This design was run with modified .lib files in place of the original ASAP7 PDK's. Gate delays, capacitances and power were changed (see the excerpt below), so these are not the results of the original ASAP7. The PDK's .lef, .gds and wire RC files are unchanged.

## src/rtl/ram_pkg.sv

```systemverilog
// Shared types and constants for the parameterised byte-enable RAM.
package ram_pkg;

  // Control FSM: clear the array after reset, then serve requests.
  typedef enum logic {
    ST_INIT  = 1'b0,
    ST_READY = 1'b1
  } state_e;

  // Same-address read-during-write policy selectors.
  localparam int RDW_READ_FIRST  = 0;
  localparam int RDW_WRITE_FIRST = 1;

  // Elaboration-time legality check for the RAM parameter set.
  function automatic bit params_ok(input int data_w, input int depth,
                                   input int addr_w, input int rd_lat);
    bit ok;
    ok = 1'b1;
    if ((data_w % 8) != 0 || data_w <= 0) ok = 1'b0;
    if (depth < 1 || depth > (1 << addr_w)) ok = 1'b0;
    if (rd_lat != 1 && rd_lat != 2) ok = 1'b0;
    return ok;
  endfunction

endpackage

```

## src/rtl/ram_rd_pipe.sv

```systemverilog
// Optional second read stage: registers data, valid and err by one cycle.
module ram_rd_pipe #(
  parameter int DATA_W = 32
) (
  input  logic              clk,
  input  logic              rst,
  input  logic              valid_in,
  input  logic              err_in,
  input  logic [DATA_W-1:0] data_in,
  output logic              valid_out,
  output logic              err_out,
  output logic [DATA_W-1:0] data_out
);

  logic              valid_q, valid_d;
  logic              err_q, err_d;
  logic [DATA_W-1:0] data_q, data_d;

  // Next-state: pass flags through, hold data unless a new result arrives.
  always_comb begin
    valid_d = valid_in;
    err_d   = err_in;
    data_d  = valid_in ? data_in : data_q;
  end

  // Stage register with synchronous reset so a reset flushes in-flight reads.
  always_ff @(posedge clk) begin
    if (rst) begin
      valid_q <= 1'b0;
      err_q   <= 1'b0;
      data_q  <= '0;
    end else begin
      valid_q <= valid_d;
      err_q   <= err_d;
      data_q  <= data_d;
    end
  end

  assign valid_out = valid_q;
  assign err_out   = err_q;
  assign data_out  = data_q;

endmodule

```

## src/rtl/ram_param_rtl.sv

```systemverilog
// Parameterised single-clock RAM with byte enables, self-clear after reset,
// range-checked ports, selectable read latency and read-during-write policy.
module ram_param_rtl
  import ram_pkg::*;
#(
  parameter int DATA_W   = 32,
  parameter int DEPTH    = 8,
  parameter int ADDR_W   = 4,
  parameter int RD_LAT   = 1,
  parameter int RDW_MODE = 0
) (
  input  logic                clk,
  input  logic                rst,
  input  logic                wr_enb,
  input  logic [ADDR_W-1:0]   wr_addr,
  input  logic [DATA_W/8-1:0] wr_be,
  input  logic [DATA_W-1:0]   data_in,
  input  logic                rd_enb,
  input  logic [ADDR_W-1:0]   rd_addr,
  output logic [DATA_W-1:0]   data_out,
  output logic                rd_valid,
  output logic                rd_err,
  output logic                wr_err,
  output logic                init_busy
);

  localparam int BE_W  = DATA_W / 8;
  localparam int IDX_W = (DEPTH > 1) ? $clog2(DEPTH) : 1;
  localparam logic [ADDR_W:0]  DEPTH_CMP = (ADDR_W + 1)'(DEPTH);
  localparam logic [IDX_W-1:0] LAST_IDX  = IDX_W'(DEPTH - 1);

  // Refuse to build with an unsupported parameter set.
  if (!params_ok(DATA_W, DEPTH, ADDR_W, RD_LAT)) begin : g_param_check
    $error("ram_param_rtl: illegal parameter combination");
  end

  state_e            state_q, state_d;
  logic [IDX_W-1:0]  clr_cnt_q, clr_cnt_d;
  logic              rd_valid1_q, rd_valid1_d;
  logic              rd_err1_q, rd_err1_d;
  logic [DATA_W-1:0] rd_data1_q, rd_data1_d;
  logic              wr_err_q, wr_err_d;

  // NOTE: the array has no reset; it is cleared word by word by the INIT
  // state instead, which keeps it mappable onto plain RAM.
  logic [DATA_W-1:0] mem_q [DEPTH];

  logic              wr_in_range, rd_in_range;
  logic [IDX_W-1:0]  wr_idx, rd_idx;
  logic [DATA_W-1:0] wr_merged;
  logic              mem_we;
  logic [IDX_W-1:0]  mem_waddr;
  logic [DATA_W-1:0] mem_wdata;

  assign wr_in_range = ({1'b0, wr_addr} < DEPTH_CMP);
  assign rd_in_range = ({1'b0, rd_addr} < DEPTH_CMP);
  assign wr_idx      = wr_addr[IDX_W-1:0];
  assign rd_idx      = rd_addr[IDX_W-1:0];

  // Post-write word: old word with enabled bytes replaced by data_in.
  always_comb begin
    wr_merged = mem_q[wr_idx];
    for (int i = 0; i < BE_W; i++) begin
      if (wr_be[i]) wr_merged[i*8 +: 8] = data_in[i*8 +: 8];
    end
  end

  // Control FSM next-state, memory write port and first read stage.
  always_comb begin
    // NOTE: every output gets a default first so no path infers a latch.
    state_d     = state_q;
    clr_cnt_d   = clr_cnt_q;
    mem_we      = 1'b0;
    mem_waddr   = wr_idx;
    mem_wdata   = wr_merged;
    rd_valid1_d = 1'b0;
    rd_err1_d   = 1'b0;
    rd_data1_d  = rd_data1_q;
    wr_err_d    = 1'b0;

    if (state_q == ST_INIT) begin
      // Clear one word per cycle; user requests are ignored here.
      mem_we    = 1'b1;
      mem_waddr = clr_cnt_q;
      mem_wdata = '0;
      if (clr_cnt_q == LAST_IDX) state_d = ST_READY;
      else                       clr_cnt_d = clr_cnt_q + 1'b1;
    end else begin
      if (wr_enb) begin
        if (wr_in_range) mem_we   = 1'b1;
        else             wr_err_d = 1'b1;
      end
      if (rd_enb) begin
        rd_valid1_d = 1'b1;
        rd_err1_d   = !rd_in_range;
        if (!rd_in_range)
          rd_data1_d = '0;
        else if (RDW_MODE == RDW_WRITE_FIRST && wr_enb && wr_in_range &&
                 wr_idx == rd_idx)
          rd_data1_d = wr_merged;
        else
          rd_data1_d = mem_q[rd_idx];
      end
    end
  end

  // Control and first-stage read registers with synchronous reset.
  always_ff @(posedge clk) begin
    // NOTE: sequential state uses non-blocking assignments so every flop
    // samples the pre-edge values regardless of statement order.
    if (rst) begin
      state_q     <= ST_INIT;
      clr_cnt_q   <= '0;
      rd_valid1_q <= 1'b0;
      rd_err1_q   <= 1'b0;
      rd_data1_q  <= '0;
      wr_err_q    <= 1'b0;
    end else begin
      state_q     <= state_d;
      clr_cnt_q   <= clr_cnt_d;
      rd_valid1_q <= rd_valid1_d;
      rd_err1_q   <= rd_err1_d;
      rd_data1_q  <= rd_data1_d;
      wr_err_q    <= wr_err_d;
    end
  end

  // Storage array write port; writes are blocked while reset is asserted.
  always_ff @(posedge clk) begin
    if (mem_we && !rst) mem_q[mem_waddr] <= mem_wdata;
  end

  if (RD_LAT == 2) begin : g_lat2
    ram_rd_pipe #(.DATA_W(DATA_W)) u_rd_pipe (
      .clk       (clk),
      .rst       (rst),
      .valid_in  (rd_valid1_q),
      .err_in    (rd_err1_q),
      .data_in   (rd_data1_q),
      .valid_out (rd_valid),
      .err_out   (rd_err),
      .data_out  (data_out)
    );
  end else begin : g_lat1
    assign rd_valid = rd_valid1_q;
    assign rd_err   = rd_err1_q;
    assign data_out = rd_data1_q;
  end

  assign wr_err    = wr_err_q;
  assign init_busy = (state_q == ST_INIT);

endmodule

```

## config.mk

```make
export PLATFORM = asap7
export DESIGN_NAME = ram_param_rtl
export DESIGN_NICKNAME = d
export VERILOG_FILES = /design/src/rtl/ram_pkg.sv /design/src/rtl/ram_rd_pipe.sv /design/src/rtl/ram_param_rtl.sv
export SDC_FILE = /design/constraint.sdc
export NUM_CORES = 1
export LEC_CHECK = 0
export BUFFER_PORTS_ARGS = -buffer_cell BUFx3_ASAP7_75t_R
export CORE_AREA = 1 1 23.5 23.7
export CORNER = TC
export DETAILED_ROUTE_END_ITERATION = 8
export DIE_AREA = 0 0 24.5 24.7
export PLACE_DENSITY_LB_ADDON = 0.3
export SLEW_MARGIN = 20
export SYNTH_ARGS = -nofsm -noshare
export SYNTH_HDL_FRONTEND = slang
export SYNTH_SLANG_ARGS = --single-unit
export TC_NLDM_LIB_FILES = /design/modified/asap7sc7p5t_AO_RVT_TT_nldm_211120.lib /design/modified/asap7sc7p5t_INVBUF_RVT_TT_nldm_220122.lib /design/modified/asap7sc7p5t_OA_RVT_TT_nldm_211120.lib /design/modified/asap7sc7p5t_SIMPLE_RVT_TT_nldm_211120.lib /design/modified/asap7sc7p5t_SEQ_RVT_TT_nldm_220123.lib
export TNS_END_PERCENT = 50
```

## constraint.sdc

```tcl
# times in ps, capacitances in fF
create_clock -name clk -period 1160 [get_ports clk]
set_clock_uncertainty 5 [all_clocks]
set_input_delay 174 -clock clk [delete_from_list [all_inputs] [get_ports clk]]
set_output_delay 174 -clock clk [all_outputs]
set_load 1 [all_outputs]
```

## asap7_excerpts/config.mk

```make
# From asap7/config.mk (excerpt)
# A value set with ?= is a default, which the design's own settings replace.
export DONT_USE_CELLS          = *x1p*_ASAP7* *xp*_ASAP7*
export DONT_USE_CELLS          += SDF* ICG*
export MIN_ROUTING_LAYER       ?= M2
export MIN_CLK_ROUTING_LAYER   ?= M4
export MAX_ROUTING_LAYER       ?= M7
```

## asap7_excerpts/tech.lef

```lef
# From asap7/lef/asap7_tech_1x_201209.lef (excerpt)
LAYER M2
  TYPE ROUTING ;
  DIRECTION HORIZONTAL ;
  WIDTH 0.018 ;
  PITCH 0.045 0.036 ;
END M2
LAYER M3
  TYPE ROUTING ;
  DIRECTION VERTICAL ;
  PITCH 0.036 ;
  WIDTH 0.018 ;
END M3
LAYER M4
  TYPE ROUTING ;
  DIRECTION HORIZONTAL ;
  PITCH 0.048 ;
  WIDTH 0.024 ;
END M4
LAYER M5
  TYPE ROUTING ;
  DIRECTION VERTICAL ;
  PITCH 0.048 ;
  WIDTH 0.024 ;
END M5
LAYER M6
  TYPE ROUTING ;
  DIRECTION HORIZONTAL ;
  PITCH 0.064 ;
  WIDTH 0.032 ;
END M6
LAYER M7
  TYPE ROUTING ;
  DIRECTION VERTICAL ;
  PITCH 0.064 ;
  WIDTH 0.032 ;
  TYPE ROUTING ;
  DIRECTION VERTICAL ;
END M7
# From asap7/lef/asap7sc7p5t_28_R_1x_220121a.lef (excerpt)
SITE asap7sc7p5t
  CLASS CORE ;
  SIZE 0.054 BY 0.270 ;
END asap7sc7p5t
```

## asap7_excerpts/setRC.tcl

```tcl
# From asap7/setRC.tcl (excerpt)
# kohm/um and fF/um, for estimates until the routed wires are extracted.
set_layer_rc -layer M2 -resistance 4.62311E-02 -capacitance 1.84542E-01
set_layer_rc -layer M3 -resistance 3.63251E-02 -capacitance 1.53955E-01
set_layer_rc -layer M4 -resistance 2.03083E-02 -capacitance 1.89434E-01
set_layer_rc -layer M5 -resistance 1.93005E-02 -capacitance 1.71593E-01
set_layer_rc -layer M6 -resistance 1.18619E-02 -capacitance 1.76146E-01
set_layer_rc -layer M7 -resistance 1.25311E-02 -capacitance 1.47030E-01
set_wire_rc -signal -resistance 3.23151E-02 -capacitance 1.73323E-01
set_wire_rc -clock -resistance 5.13971E-02 -capacitance 1.44549E-01
```

## asap7_excerpts/modified/cells.lib

```liberty
/* Modified .lib (not the original ASAP7 values) */
/* Excerpt of the modified library that the flow read. Cells: for some kinds of gate, the type with
   the most instances after synthesis. Some cells of the worst setup path after synthesis are
   included. Some of that path's arcs have their delay table, with only the index points near the
   path's slews and loads. Where several tables fit an arc's edges, the slowest sets its delay;
   tables that set no delay on this path are left out. Further tables are examples, with their first
   few index points only. Units and nominal conditions, the same in each file, are given once. Other
   cells, attributes and tables are omitted. */
/* /design/modified/asap7sc7p5t_AO_RVT_TT_nldm_211120.lib (modified) */
library (asap7sc7p5t_AO_RVT_TT_nldm_211120) {
  delay_model : table_lookup;
  capacitive_load_unit (1,ff);
  leakage_power_unit : "1pW";
  time_unit : "1ps";
  voltage_unit : "1V";
  nom_voltage : 0.7;
  lu_table_template (delay_template_7x7_x1) {
    variable_1 : input_net_transition;
    variable_2 : total_output_net_capacitance;
  }
  power_lut_template (power_template_7x7_x1) {
    variable_1 : input_transition_time;
    variable_2 : total_output_net_capacitance;
  }
  cell (AO21x1_ASAP7_75t_R) {
    area : 0.08748;
    leakage_power () {
      value : 105.56;
    }
    pin (Y) {
      direction : output;
      function : "(A1 * A2) + (B)";
      internal_power () {
        related_pin : "B";
        when : "(!A1 * !A2)";
        rise_power (power_template_7x7_x1) {
          index_1 ("5, 10");
          index_2 ("0.72, 1.44");
          values ( \
            "0.124319, 0.129305", \
            "0.119202, 0.123907" \
          );
        }
      }
    }
    pin (A1) {
      direction : input;
      capacitance : 0.467061;
    }
    pin (A2) {
      direction : input;
      capacitance : 0.478817;
    }
    pin (B) {
      direction : input;
      capacitance : 0.479419;
    }
  }
  cell (AO21x2_ASAP7_75t_R) {
    area : 0.10206;
    pin (Y) {
      direction : output;
      function : "(A1 * A2) + (B)";
      timing () {
        related_pin : "B";
        timing_sense : positive_unate;
        timing_type : combinational;
        when : "(!A1 * A2)";
        cell_rise (delay_template_7x7_x1) {
          index_1 ("10, 20, 40, 80");
          index_2 ("1.44, 2.88");
          values ( \
            "25.8222, 30.6979", \
            "30.6252, 35.4618", \
            "38.1427, 42.9381", \
            "48.2545, 53.4064" \
          );
        }
      }
    }
    pin (A1) {
      direction : input;
      capacitance : 0.467325;
    }
    pin (A2) {
      direction : input;
      capacitance : 0.480312;
    }
    pin (B) {
      direction : input;
      capacitance : 0.480855;
    }
  }
}
/* /design/modified/asap7sc7p5t_INVBUF_RVT_TT_nldm_220122.lib (modified) */
library (asap7sc7p5t_INVBUF_RVT_TT_nldm_211120) {
  lu_table_template (delay_template_7x7_x1) {
    variable_1 : input_net_transition;
    variable_2 : total_output_net_capacitance;
  }
  cell (BUFx2_ASAP7_75t_R) {
    area : 0.0729;
    leakage_power () {
      value : 130.969;
    }
    pin (Y) {
      direction : output;
      function : "A";
    }
    pin (A) {
      direction : input;
      capacitance : 0.45948;
    }
  }
  cell (BUFx6f_ASAP7_75t_R) {
    area : 0.1458;
    pin (Y) {
      direction : output;
      function : "A";
      timing () {
        related_pin : "A";
        timing_sense : positive_unate;
        timing_type : combinational;
        cell_fall (delay_template_7x7_x1) {
          index_1 ("20, 40");
          index_2 ("5.76, 11.52");
          values ( \
            "35.6879, 41.415", \
            "44.9955, 50.9215" \
          );
        }
      }
    }
    pin (A) {
      direction : input;
      capacitance : 1.03447;
    }
  }
  cell (INVx1_ASAP7_75t_R) {
    area : 0.04374;
    leakage_power () {
      value : 30.1837;
    }
    pin (Y) {
      direction : output;
      function : "!A";
    }
    pin (A) {
      direction : input;
      capacitance : 0.68812;
    }
  }
  cell (INVx2_ASAP7_75t_R) {
    area : 0.05832;
    pin (Y) {
      direction : output;
      function : "!A";
      timing () {
        related_pin : "A";
        timing_sense : negative_unate;
        timing_type : combinational;
        cell_fall (delay_template_7x7_x1) {
          index_1 ("20, 40, 80");
          index_2 ("2.88, 5.76");
          values ( \
            "18.4279, 25.7115", \
            "24.5301, 34.4087", \
            "32.5267, 46.3495" \
          );
        }
      }
    }
    pin (A) {
      direction : input;
      capacitance : 1.32402;
    }
  }
}
/* /design/modified/asap7sc7p5t_OA_RVT_TT_nldm_211120.lib (modified) */
library (asap7sc7p5t_OA_RVT_TT_nldm_211120) {
  lu_table_template (delay_template_7x7_x1) {
    variable_1 : input_net_transition;
    variable_2 : total_output_net_capacitance;
  }
  cell (OA211x2_ASAP7_75t_R) {
    area : 0.11664;
    leakage_power () {
      value : 155.277;
    }
    pin (Y) {
      direction : output;
      function : "(A1 * B * C) + (A2 * B * C)";
      timing () {
        related_pin : "B";
        timing_sense : positive_unate;
        timing_type : combinational;
        when : "(A1 * A2 * C)";
        cell_fall (delay_template_7x7_x1) {
          index_1 ("5, 10, 20");
          index_2 ("1.44, 2.88");
          values ( \
            "51.5823, 57.4757", \
            "54.148, 60.0908", \
            "58.9996, 64.9137" \
          );
        }
      }
    }
    pin (A1) {
      direction : input;
      capacitance : 0.473449;
    }
    pin (A2) {
      direction : input;
      capacitance : 0.501401;
    }
    pin (B) {
      direction : input;
      capacitance : 0.381998;
    }
    pin (C) {
      direction : input;
      capacitance : 0.39232;
    }
  }
}
/* /design/modified/asap7sc7p5t_SIMPLE_RVT_TT_nldm_211120.lib (modified) */
library (asap7sc7p5t_SIMPLE_RVT_TT_nldm_211120) {
  lu_table_template (delay_template_7x7_x1) {
    variable_1 : input_net_transition;
    variable_2 : total_output_net_capacitance;
  }
  power_lut_template (power_template_7x7_x1) {
    variable_1 : input_transition_time;
    variable_2 : total_output_net_capacitance;
  }
  cell (AND2x2_ASAP7_75t_R) {
    area : 0.08748;
    leakage_power () {
      value : 88.3737;
    }
    pin (Y) {
      direction : output;
      function : "(A * B)";
      timing () {
        related_pin : "A";
        timing_sense : positive_unate;
        timing_type : combinational;
        cell_rise (delay_template_7x7_x1) {
          index_1 ("5, 10");
          index_2 ("1.44, 2.88, 5.76");
          values ( \
            "19.2292, 22.775, 28.9356", \
            "20.4278, 23.963, 30.1472" \
          );
        }
      }
    }
    pin (A) {
      direction : input;
      capacitance : 0.391494;
    }
    pin (B) {
      direction : input;
      capacitance : 0.426321;
    }
  }
  cell (NAND2x1_ASAP7_75t_R) {
    area : 0.08748;
    leakage_power () {
      value : 97.622;
    }
    pin (Y) {
      direction : output;
      function : "(!A) + (!B)";
      timing () {
        related_pin : "A";
        timing_sense : negative_unate;
        timing_type : combinational;
        cell_rise (delay_template_7x7_x1) {
          index_1 ("5, 10");
          index_2 ("0.72, 1.44, 2.88");
          values ( \
            "14.3204, 18.411, 26.3895", \
            "16.6876, 20.9125, 28.8644" \
          );
        }
      }
    }
    pin (A) {
      direction : input;
      capacitance : 0.792146;
    }
    pin (B) {
      direction : input;
      capacitance : 0.792265;
    }
  }
  cell (NOR2x1_ASAP7_75t_R) {
    area : 0.08748;
    leakage_power () {
      value : 77.139;
    }
    pin (Y) {
      direction : output;
      function : "(!A * !B)";
      timing () {
        related_pin : "B";
        timing_sense : negative_unate;
        timing_type : combinational;
        cell_rise (delay_template_7x7_x1) {
          index_1 ("10, 20, 40");
          index_2 ("0.72, 1.44");
          values ( \
            "13.016, 17.0574", \
            "16.4524, 21.2058", \
            "21.0053, 27.3546" \
          );
        }
      }
      internal_power () {
        related_pin : "B";
        rise_power (power_template_7x7_x1) {
          index_1 ("5, 10");
          index_2 ("0.72, 1.44");
          values ( \
            "0.193869, 0.197668", \
            "0.187722, 0.193569" \
          );
        }
      }
    }
    pin (A) {
      direction : input;
      capacitance : 0.781061;
    }
    pin (B) {
      direction : input;
      capacitance : 0.7934;
    }
  }
  cell (OR3x1_ASAP7_75t_R) {
    area : 0.08748;
    leakage_power () {
      value : 72.1141;
    }
    pin (Y) {
      direction : output;
      function : "(A) + (B) + (C)";
      timing () {
        related_pin : "A";
        timing_sense : positive_unate;
        timing_type : combinational;
        cell_rise (delay_template_7x7_x1) {
          index_1 ("5, 10, 20");
          index_2 ("0.72, 1.44");
          values ( \
            "12.1073, 14.8921", \
            "13.6322, 16.4118", \
            "16.2484, 19.0347" \
          );
        }
      }
    }
    pin (A) {
      direction : input;
      capacitance : 0.591509;
    }
    pin (B) {
      direction : input;
      capacitance : 0.553062;
    }
    pin (C) {
      direction : input;
      capacitance : 0.553348;
    }
  }
}
/* /design/modified/asap7sc7p5t_SEQ_RVT_TT_nldm_220123.lib (modified) */
library (asap7sc7p5t_SEQ_RVT_TT_nldm_220123) {
  lu_table_template (delay_template_7x7) {
    variable_1 : input_net_transition;
    variable_2 : total_output_net_capacitance;
  }
  power_lut_template (passive_power_template_7x1) {
    variable_1 : input_transition_time;
  }
  cell (DFFHQNx1_ASAP7_75t_R) {
    area : 0.2916;
    leakage_power () {
      value : 277.982;
    }
    pin (QN) {
      direction : output;
      function : "IQN";
      timing () {
        related_pin : "CLK";
        timing_sense : non_unate;
        timing_type : rising_edge;
        cell_rise (delay_template_7x7) {
          index_1 ("5, 10, 20");
          index_2 ("0.72, 1.44, 2.88");
          values ( \
            "77.3612, 85.4015, 98.4966", \
            "80.2086, 88.258, 101.356", \
            "85.5848, 93.6365, 106.733" \
          );
        }
      }
    }
    pin (CLK) {
      direction : input;
      capacitance : 0.417768;
      internal_power () {
        when : "(!D * !QN)";
        fall_power (passive_power_template_7x1) {
          index_1 ("5, 10, 20");
          values ( \
            "0.59679, 0.593221, 0.587086" \
          );
        }
      }
    }
    pin (D) {
      direction : input;
      capacitance : 0.491763;
    }
    ff (IQN,IQNN) {
      clocked_on : "CLK";
      next_state : "!D";
    }
  }
}
```

Results with the modified .lib:
* The excerpt's cells in the synthesized netlist
** Instances and area
- DFFHQNx1 :: count 295, area of all instances 86.022 um2
- NOR2x1 :: count 294, area of all instances 25.719 um2
- AO21x1 :: count 272, area of all instances 23.795 um2
- INVx1 :: count 177, area of all instances 7.742 um2
- NAND2x1 :: count 161, area of all instances 14.084 um2
- OA211x2 :: count 133, area of all instances 15.513 um2
- AO21x2 :: count 112, area of all instances 11.431 um2
- BUFx2 :: count 103, area of all instances 7.509 um2
- AND2x2 :: count 68, area of all instances 5.949 um2
- OR3x1 :: count 33, area of all instances 2.887 um2
- BUFx6f :: count 11, area of all instances 1.604 um2
- INVx2 :: count 1, area of all instances 0.058 um2
- other types (12) :: count 284, area of all instances 32.120 um2
- total :: count 1944, area of all instances 234.432 um2

* Cell delays on the worst setup path before layout
Ideal clock, no wire load.
** Start of the path
- Path type :: input -> register
- Input arrival :: 174.0 ps
** Arc by arc
- BUFx3 :: pins A->Y, transitions rise->rise, input slew 0.0 ps, fanout 9, load capacitance 5.08 fF, arc delay 29.2 ps
- INVx2 :: pins A->Y, transitions rise->fall, input slew 29.0 ps, fanout 8, load capacitance 3.68 fF, arc delay 23.5 ps
- AO32x1 :: pins A3->Y, transitions fall->fall, input slew 26.4 ps, fanout 2, load capacitance 0.81 fF, arc delay 53.3 ps
- OA211x2 :: pins B->Y, transitions fall->fall, input slew 19.5 ps, fanout 1, load capacitance 1.03 fF, arc delay 57.1 ps
- BUFx6f :: pins A->Y, transitions fall->fall, input slew 21.2 ps, fanout 10, load capacitance 6.25 fF, arc delay 36.8 ps
- BUFx3 :: pins A->Y, transitions fall->fall, input slew 18.2 ps, fanout 10, load capacitance 7.91 fF, arc delay 45.2 ps
- NOR2x1 :: pins B->Y, transitions fall->rise, input slew 33.8 ps, fanout 1, load capacitance 0.47 fF, arc delay 17.6 ps
- AO21x2 :: pins B->Y, transitions rise->rise, input slew 20.8 ps, fanout 1, load capacitance 0.49 fF, arc delay 27.8 ps
** End of the path
- Arrival time :: 464.4 ps
- Required time :: 1121.2 ps
- Path slack :: 656.7 ps

Results with the modified .lib:
==> flow_metrics.tcl <==
set metrics [dict create \
    run_status "complete, no violations" \
    critPathKind "in2reg" \
    ant_nets 0 \
    p_sw_frac 0.257 \
    synth_seq_cells 295 \
    synthTopCellsByCount "295 x DFFHQNx1, 294 x NOR2x1, 272 x AO21x1, 177 x INVx1, 161 x NAND2x1" \
    finalHoldViolCount 0 \
    clock_latency_ps 137 \
    cts.path.max_buffers 3 \
    dr.pass1.iters 4 \
    layoutNonFillerInstCount 2093 \
    drive_gt1_frac 0.304 \
    syn_nets 1992 \
    clock-sinks 295 \
    dieArea_sq_um 605 \
    intPower_mw 0.686 \
    synth_largest_area_cell "DFFHQNx1" \
    syn-mean-instance-area_sq_um 0.121 \
    yosysSeqAreaShare 0.367 \
    dp_cells 2058 \
    cts_max_level 1 \
    die_w_microns 24.5 \
    cts-hold-fix-buffers 0 \
    drt_iter0_drc 436 \
    post-cts-setup-buffers 0 \
    cp_max_fo 36 \
    cts_tree "built" \
    max_clock_freq_mhz 1390 \
    fin_crit_ps 720 \
    clockPowerShare 0.243 \
    worst_ir_drop_vdd_mv 1.60 \
    fin_crit_sh 0.621 \
    die_height_microns 24.7 \
    end_kind "flop" \
    num_rows 83 \
    synth_top_cell_area_share 0.367 \
    clock-root-buffer "BUFx8" \
    syn2layout_area_growth_pct 3.52 \
    crit_arrival_ps 825 \
    nFillCells 2583 \
    post-synth-top-count-cell "DFFHQNx1" \
    io_pins 84 \
    ys_top_cells_by_area "DFFHQNx1 37%, NOR2x1 11%, AO21x1 10%" \
    post_drt_wl_per_cell_microns 2.51 \
    powerDensity_nw_per_um2 3810 \
    rsz0062_at_grt "false" \
    grt_usage 0.102 \
    grt_pass1_vias 14700 \
    critPathRequiredTime_ps 1265 \
    grt_max_degree 119 \
    fin_util 0.482 \
    num_vias 16800 \
    dp_hpwl_mm 3.00 \
    syn_area_sq_um 234 \
    synth_cells 1944 \
    synthArstFlopShare 0 \
    maxSlewViolCount 0 \
    diodes 0 \
    worst_pin_slew_ps 267 \
    p_comb_frac 0.251 \
    finalSetupTns_ps 0 \
    pwr-share-seq 0.505 \
    start_kind "primary input" \
    overflow 0 \
    place.gp.congestion 0.556 \
    viasPerCell 8.02 \
    initial_utilization 0.466 \
    r2r_setup_slack_ps 508 \
    ctsResizeCount 0 \
    p_leak_nw 218 \
    numCtsBuffers 19 \
    io_buffers 83 \
    drc 0 \
    relSlewSlack 0.167 \
    finalSetupViolations 0 \
    switching_power_mw 0.237 \
    ys.flop_type "DFFHQNx1" \
    nNetsFinal 1963 \
    clkSlewWorstSetupHoldPaths_ps 22 \
    min_path_type "in2reg" \
    grt_pass1_wl_mm 7.92 \
    synth_cell_types 24 \
    wl_mm 5.25 \
    synth_warnings 1 \
    core_area_sq_um 503 \
    cap_violations 0 \
]
## area by class of cell
cell class / instances / area, sq um / area share
clock buffer: 27 / 7.10 / 0.0293
clock inverter: 6 / 0.408 / 0.00168
inverter: 178 / 7.86 / 0.0324
multi-input combinational: 1317 / 127 / 0.522
sequential: 295 / 86.0 / 0.354
tap: 166 / 4.84 / 0.0199
timing repair buffer: 104 / 9.68 / 0.0399
## through the flow
step | power [mW] | worst slack, ps | area (sq um) | hold WS, ps
floorplan | 0.689 | 657 | 234 | 98.9
global placement | 0.707 | 314 | 235 | 104
detailed placement | 0.710 | 306 | 235 | 104
CTS | 0.925 | 422 | 242 | 39.2
global route | 0.951 | 431 | 243 | 36.1
finish | 0.924 | 440 | 243 | 44.4
## layout by cell type (no fill, tap or decap), types with 2 or more instances in the layout
cell type / netlist / final
BUFx2: 103 / 3
AO21x2: 112 / 112
BUFx24: 0 / 2
INVx2: 1 / 5
AND2x2: 68 / 68
AOI22x1: 32 / 32
AND3x1: 41 / 41
BUFx6f: 11 / 3
OR3x1: 33 / 33
NOR2x1: 294 / 294
BUFx16f: 0 / 16
AO21x1: 272 / 272
AOI21x1: 2 / 2
BUFx3: 28 / 98
OA211x2: 133 / 133
INVx1: 177 / 174
NAND2x1: 161 / 161
AO32x1: 4 / 4
OA21x2: 130 / 130
DFFHQNx1: 295 / 295
INVx3: 0 / 5
BUFx10: 0 / 2
BUFx4f: 6 / 3
BUFx8: 0 / 3
AO221x1: 32 / 32
## power groups by stage
stage	sequential, mW	combinational (mW)	clock, mW
3_3_place_gp	0.480	0.227	0
5_1_grt	0.471	0.244	0.236
2_1_floorplan	0.476	0.213	0
4_1_cts	0.467	0.231	0.226
6_report	0.467	0.232	0.225
3_5_place_dp	0.481	0.230	0
## worst paths after layout
kind                startpoint           end  depth (start not counted)
hold reg to reg   data_out[12]  data_out[12]                          2
setup / recovery    wr_addr[2]  mem_q[1][11]                          7
hold / removal      rd_addr[3]        rd_err                          2
setup reg to reg       state_q   mem_q[1][7]                          6
## registers in the layout (all words and copies together), names as in the netlist
register	cells
mem_q	256
rd_err	1
state_q	1
rd_valid	1
wr_err	1
data_out	32
clr_cnt_q	3
## kinds of logic after synthesis
group | Yosys count | share of synthesized area
simple gates | 598 | 0.223
buf+inv | 332 | 0.0923
flops | 295 | 0.367
compound gates | 719 | 0.318
## worst max-delay path, stage by stage
cell and delay (ps):
BUFx3 76, INVx2 134, AO32x1 97, OA211x2 131, BUFx3 118, NOR2x1 29
AO21x2 35
## routing by layer
| metal | track usage | wire length [microns] | vias to the layer above |
|---|---|---|---|
| M3 | 0.210 | 2560 | 927 |
| M5 | 0.0135 | 84 | 0 |
| M7 | 0 | 0 | - |
| M2 | 0.251 | 2120 | 9288 |
| M6 | 0 | 0 | 0 |
| M4 | 0.0181 | 479 | 86 |
| M1 | - | - | 6487 |
Power figures use the tool's default switching activity.
